[config.mk]
export PLATFORM = ihp-sg13g2
export DESIGN_NAME = write_strobe_decoder
export DESIGN_NICKNAME = d
export VERILOG_FILES = /design/src/rtl/write_strobe_decoder.sv
export SDC_FILE = /design/constraint.sdc
export NUM_CORES = 1
export LEC_CHECK = 0
export BUFFER_PORTS_ARGS = -buffer_cell sg13g2_buf_4
export CORE_AREA = 17 17 80 83
export DETAILED_ROUTE_END_ITERATION = 12
export DIE_AREA = 0 0 97 100
export GPL_TIMING_DRIVEN = 0
export PLACE_DENSITY = 0.63
export SLEW_MARGIN = 5
export SYNTH_ARGS = -nofsm -noshare
export SYNTH_HDL_FRONTEND = slang
export SYNTH_SLANG_ARGS = --single-unit
[constraint.sdc]
create_clock -name clock -period 1.3 [get_ports clock]
set_input_delay 0.065 -clock clock [delete_from_list [all_inputs] [get_ports clock]]
set_output_delay 0.065 -clock clock [all_outputs]
set_load 0.02 [all_outputs]
[src/rtl/write_strobe_decoder.sv]
// CPU write decoder for the CAN register file: one registered one-hot strobe per request.
// Optional write protection with a two-step unlock key is enabled by defining WRITE_LOCK_EN.
module write_strobe_decoder #(
   parameter int                  ADDR_W      = 5,
   parameter int                  NUM_REGS    = 15,
   parameter int                  BASE_ADDR   = 4,
   parameter logic [NUM_REGS-1:0] PROT_MASK   = 15'h0800,
   parameter int                  UNLOCK_ADDR = 31
) (
   input  logic                clock,
   input  logic                reset,
   input  logic [ADDR_W-1:0]   address,
   input  logic                activ_in,
   output logic [NUM_REGS-1:0] activ_out,
   output logic                ack,
   output logic                err,
   output logic                locked
);

   generate
      if (BASE_ADDR + NUM_REGS > 2 ** ADDR_W) begin : g_bad_map
         $error("write_strobe_decoder: BASE_ADDR+NUM_REGS exceeds the address space");
      end
   endgenerate

   typedef enum logic [1:0] {IDLE, STROBE, HOLD} state_t;

   localparam logic [ADDR_W:0] BASE_X = (ADDR_W + 1)'(BASE_ADDR);
   localparam logic [ADDR_W:0] NUM_X  = (ADDR_W + 1)'(NUM_REGS);

   state_t              state_reg, state_next;
   logic [NUM_REGS-1:0] strobe_reg, strobe_next;
   logic                ack_reg, ack_next;
   logic                err_reg, err_next;

   logic [ADDR_W:0]     addr_x;
   logic [ADDR_W:0]     off;
   logic                in_map;
   logic [NUM_REGS-1:0] onehot;

   // Offset is one bit wider so addresses below BASE_ADDR never alias into the map.
   assign addr_x = {1'b0, address};
   assign off    = addr_x - BASE_X;
   assign in_map = (addr_x >= BASE_X) && (off < NUM_X);

   generate
      for (genvar gi = 0; gi < NUM_REGS; gi++) begin : g_onehot
         assign onehot[gi] = in_map && (off == (ADDR_W + 1)'(gi));
      end
   endgenerate

`ifdef WRITE_LOCK_EN
   logic locked_reg, locked_next;
   logic seq_reg, seq_next;
   logic prot_hit;
   logic key_hit;

   assign prot_hit = |(onehot & PROT_MASK);
   assign key_hit  = (address == ADDR_W'(UNLOCK_ADDR));

   always_ff @(posedge clock or negedge reset) begin
      if (!reset) begin
         locked_reg <= 1'b1;
         seq_reg    <= 1'b0;
      end else begin
         locked_reg <= locked_next;
         seq_reg    <= seq_next;
      end
   end

   assign locked = locked_reg;
`else
   assign locked = 1'b0;
`endif

   always_ff @(posedge clock or negedge reset) begin
      if (!reset) begin
         state_reg  <= HOLD;
         strobe_reg <= '0;
         ack_reg    <= 1'b0;
         err_reg    <= 1'b0;
      end else begin
         state_reg  <= state_next;
         strobe_reg <= strobe_next;
         ack_reg    <= ack_next;
         err_reg    <= err_next;
      end
   end

   always_comb begin
      state_next  = state_reg;
      strobe_next = '0;
      ack_next    = 1'b0;
      err_next    = 1'b0;
`ifdef WRITE_LOCK_EN
      locked_next = locked_reg;
      seq_next    = seq_reg;
`endif
      case (state_reg)
         IDLE: begin
            if (activ_in) begin
               state_next = STROBE;
               ack_next   = 1'b1;
`ifdef WRITE_LOCK_EN
               if (key_hit) begin
                  // Second consecutive key request opens the lock.
                  if (seq_reg) begin
                     locked_next = 1'b0;
                     seq_next    = 1'b0;
                  end else begin
                     seq_next = 1'b1;
                  end
               end else begin
                  seq_next = 1'b0;
                  if (!in_map || (prot_hit && locked_reg)) begin
                     err_next = 1'b1;
                  end else begin
                     strobe_next = onehot;
                     if (prot_hit) begin
                        locked_next = 1'b1;
                     end
                  end
               end
`else
               if (in_map) begin
                  strobe_next = onehot;
               end else begin
                  err_next = 1'b1;
               end
`endif
            end
         end
         STROBE: begin
            state_next = activ_in ? HOLD : IDLE;
         end
         HOLD: begin
            if (!activ_in) begin
               state_next = IDLE;
            end
         end
         default: begin
            state_next = HOLD;
         end
      endcase
   end

   assign activ_out = strobe_reg;
   assign ack       = ack_reg;
   assign err       = err_reg;

endmodule
# ---- Word-level counts from Yosys, hierarchy flattened
# Cells that the tools add are included.
dict set report word_totals {
  reg_bits 19
  input_bits 8
  elab_cells 56
  output_inout_bits 18
}
dict set report op_classes {
  n_eq_ne 18
  reduce_logical 19
  addsub 1
  n_lt_le_gt_ge 2
  mux 12
}
# op count
set op_table {}
lappend op_table {{2-to-1 mux 15 bit} 3}
lappend op_table {{== test 6 x 4 -> 1 bit, second input constant} 7}
lappend op_table {{== test 6 x 3 -> 1 bit, second input constant} 4}
lappend op_table {{logical AND 1 bit} 16}
lappend op_table {{== test 6 x 2 -> 1 bit, second input constant} 2}
lappend op_table {{== test 6 x 1 -> 1 bit, second input constant} 1}
lappend op_table {{zero test 6 bit} 1}
lappend op_table {{< comparator 6 x 4 -> 1 bit, second input constant} 1}
lappend op_table {{2-to-1 mux 2 bit} 3}
lappend op_table {{case mux 2 bit (3 select lines)} 1}
lappend op_table {{subtractor 5 x 3 -> 6 bit, second input constant} 1}
lappend op_table {{greater-or-equal comparator 5 x 3 -> 1 bit, second input constant} 1}
lappend op_table {{2-to-1 mux 1 bit} 5}
lappend op_table {{inequality test 2 bit, second input constant} 2}
lappend op_table {{== test 2 x 1 -> 1 bit, second input constant} 1}
lappend op_table {{== test 2 bit, second input constant} 1}
lappend op_table {{zero test 2 bit} 1}
lappend op_table {{AND reduction 2 bit} 1}

# ---- Longest topological paths before layout
dict set report logic_depth {
  ltp_word 7
  depth_mapped 4
  mapped_depth_nobuf 3
}

# ---- Worst setup path after synthesis
# No wires, ideal clock.
dict set report synth_path {
  path_kind {flip-flop to flip-flop}
  startpoint {reg state_reg[0]}
  endpoint {reg strobe_reg[4], in the netlist activ_out[4]}
  synth_period_minus_slack_ps 717
  setup_time_ps 133
  arrival_ps 584
  path_stages_with_launch 5
  required_ps 1167
  n_path_buf 1
  slack_ps 583
  path_cell_list {dfrbpq_1 > nand3b_1 > buf_4 > or2_2 > nor3_1}
}
dict set report synth_between {
  elab_chain_len 2
}
# item line_no
set synth_rtl {}
lappend synth_rtl {{from (decl)} 31} ;# state_t state_reg, state_next;
lappend synth_rtl {{from (signal assigned)} 83} ;# state_reg <= state_next;
lappend synth_rtl {{zero test 2 bit} 99} ;# case (state_reg)
lappend synth_rtl {{2-to-1 mux 15 bit} 99}
lappend synth_rtl {{via strobe_next[4]} 32} ;# logic [NUM_REGS-1:0] strobe_reg, strobe_next;
lappend synth_rtl {{to (signal assigned)} 84} ;# strobe_reg <= strobe_next;
lappend synth_rtl {{to (decl)} 32}
# The timed path passes the listed nets, and every way through them passes these cells.
# A chain may end at the register's enable or synchronous reset.

# ---- Worst setup path in the final report
dict set report layout_path {
  startpoint {reg state_reg[0]}
  endpoint {reg strobe_reg[1], in the netlist activ_out[1]}
}
# Same word-level chain as after synthesis.

==> flow_summary.toml <==
[outcome]
run_status = "completed"

[floorplanning]
floorplan.die.width_um = 97
row_count = 16
die_height_um = 100
floorplan.tapcells = 0
ios = 26
start_util_pct = 33.70
coreArea_sq_um = 3774
die_area_sq_um = 9700

[clock_network]
cts_inserted_buffers = 5
cts_hold_buf = 0
tritoncts_num_sinks = 19
cts.repair.resized = 0
worst_setup_hold_path_clk_slew_ns = 0.06
max-clock-path-buffers = 2
tritoncts = "built"
cts.htree.levels = 2
cts_post_setup_buffers_inserted = 0
clk_root_buffer_cell = "sg13g2_buf_2"
insertion_delay_ns = 0.19

[cells_and_area]
largest_register_ff_count = 15
layout.cells.most_common = "sg13g2_buf_4"
fin_cells = 93
final_net_count = 102
layout.cells.most_common_list = "sg13g2_buf_4 (25), sg13g2_dfrbpq_1 (19), sg13g2_nor2_1 (10), sg13g2_nor3_1 (8), sg13g2_inv_1 (7)"
layout-area-overhead-vs-synth_pct = 33.67
final_design_area_no_fill_sq_um = 1700
insertedDiodeCount = 0
drive_gt1_share_pct = 34.41
layout.filler_cells = 234
post-route-util_pct = 45.05

[place]
placed_cell_area_sq_um = 1649
globalplace.congestion = 0.4706
post-place-cells = 87
place.port_buffers = 24
dp_hpwl_um = 1718

[setup_path]
cp.required_ns = 1.36
worstSetupStartpointType = "flip-flop"
worstPathMaxFanout = 8
critical_path_arrival_ns = 1.02
reg2reg_from = "state_reg[0]"
endpoint_kind = "flip-flop"
reg2reg_depth = 5
critPathKind = "flip-flop to flip-flop"
crit-reg2reg-capture = "activ_out[1]"
r2r_setup_slack_ns = 0.35

[synth]
post_synth_main_area_contributors = "sg13g2_dfrbpq_1 (73%), sg13g2_nor2_1 (5.7%), sg13g2_nor3_1 (5.7%), sg13g2_nand3b_1 (3.0%), sg13g2_inv_1 (2.6%)"
syn-mean-instance-area_sq_um = 21.56
postSynthNetCount = 67
yosysTopAreaCell = "sg13g2_dfrbpq_1"
netlist.area_leader.share_pct = 73.18
ys_seq_elements = 19
synthesis.yosys.warnings = 1
syn_inst = 59
fraction_of_the_yosys_area_taken_by_sequential_cells_pct = 73.18
syn-cell-area_sq_um = 1272
ys_types = 15

[detailed_routing]
via_count = 501
detailedRoute.firstIterationViolations = 22
route.detailed.vias_per_inst = 5.387
drtPass1Iterations = 4
ant_nets = 0
drt_wl_total_um = 2205
drc = 0
route.detailed.wl_per_inst_um = 23.71

[min_path]
min-delay-start = "address[1]"
whs_endpoint = "activ_out[12]"
hold_path_class = "input pin to flip-flop"
min_delay_path_depth = 2

[grt]
antenna_found_initial = 0
grt_max_degree = 9
grt_usage_pct = 3.622
grt_overflow = 0
grt_pass1_wl_um = 3441
first_global_vias = 527

[timing]
slew_headroom_pct = 91.20
setup-tns-final_ns = 0
grt_setup_unrepaired = "no"
final_min_period_over_clock_period_pct = 73.41
finalSetupViolCount = 0
final-hold-violation-count = 0
max_slew.worst_pin.slew_ns = 0.2208
timing.clock.skew_ns = 0.007300
timing.final.crit_period_ns = 0.9543
timing.final.max_slew_violations = 0
fmax_mhz = 1048
number_of_max_fanout_violations_in_the_final_report = 0

[power]
power_density_nw_per_um2 = 647.2
p_leak_nw = 138.9
vdd.ir_drop.worst_v = 0.002332

[job]
drv_cap = 0
## synthesized netlist by cell type
cell type	number
sg13g2_or3_2	1
sg13g2_nor2b_1	1
sg13g2_nand3b_1	3
sg13g2_nor2_1	10
sg13g2_and3_1	1
sg13g2_inv_1	6
sg13g2_buf_4	1
sg13g2_buf_1	1
sg13g2_or2_2	1
sg13g2_dfrbpq_1	19
sg13g2_nand2_1	3
sg13g2_nand2b_1	1
sg13g2_tielo	1
sg13g2_nor3_1	8
sg13g2_o21ai_1	2
## logic make-up (layout without fill, tap and decap cells)
family | after synthesis | count (layout) | share of synthesized area (%)
AND/OR/NAND/NOR | 29 | 29 | 20.54
flip-flops | 19 | 19 | 73.18
buffers and inverters | 8 | 42 | 4.280
AO/OA/AOI/OAI | 2 | 2 | 1.427
other | 1 | 1 | 0.5706
## critical path, cell delays in order (launching register included)
cell and delay [ns]:
sg13g2_dfrbpq_1 0.20, sg13g2_nand3b_1 0.11, sg13g2_buf_4 0.09, sg13g2_buf_1 0.13
sg13g2_nand3b_1 0.21, sg13g2_nor2_1 0.09
## per-layer routing
layer / track usage (%) / up-vias / wire length [um]
Metal3: 5.735 / 11 / 1037
Metal2: 9.270 / 221 / 1141
Metal5: 0 / - / 0
Metal1: - / 269 / -
Metal4: 0 / 0 / 27
## stage by stage
step	total power, mW	worst slack, ns	hold slack (ns)
after floorplan	0.8694	0.5830	0.1237
after global placement	0.9112	0.5284	0.2213
after detailed placement	0.9175	0.3715	0.2222
after CTS	1.109	0.3431	0.02480
after global routing	1.139	0.2742	0.008432
final	1.100	0.3457	0.03216
## where the power goes
group | internal, mW | total (mW) | switching [mW]
combinational | 0.0416 | 0.0876 | 0.0460
sequential | 0.811 | 0.817 | 0.00540
clock | 0.0786 | 0.196 | 0.117
total | 0.931 | 1.10 | 0.169
## cell type report
cell class / instances / area [sq um] / share of cell area [%]
buffer: 2 / 21.77 / 1.281
clock buffer: 5 / 45.36 / 2.668
clock inverter: 1 / 5.443 / 0.3202
inverter: 6 / 32.66 / 1.921
multi-input combinational: 31 / 279.4 / 16.44
sequential: 19 / 930.8 / 54.75
tie: 1 / 7.258 / 0.4269
timing repair buffer: 28 / 377.4 / 22.20
## worst max-delay path by stage
stage	endpoint	slack, ns	cells after the start	startpoint
6_report	activ_out[1]	0.35	5	state_reg[0]
3_3_place_gp	activ_out[1]	0.53	4	state_reg[0]
4_1_cts	activ_out[1]	0.34	5	state_reg[0]
2_1_floorplan	activ_out[4]	0.58	4	state_reg[0]
5_1_grt	activ_out[9]	0.27	5	state_reg[0]
3_5_place_dp	activ_out[1]	0.37	5	state_reg[0]
Power figures use the tool's default switching activity.
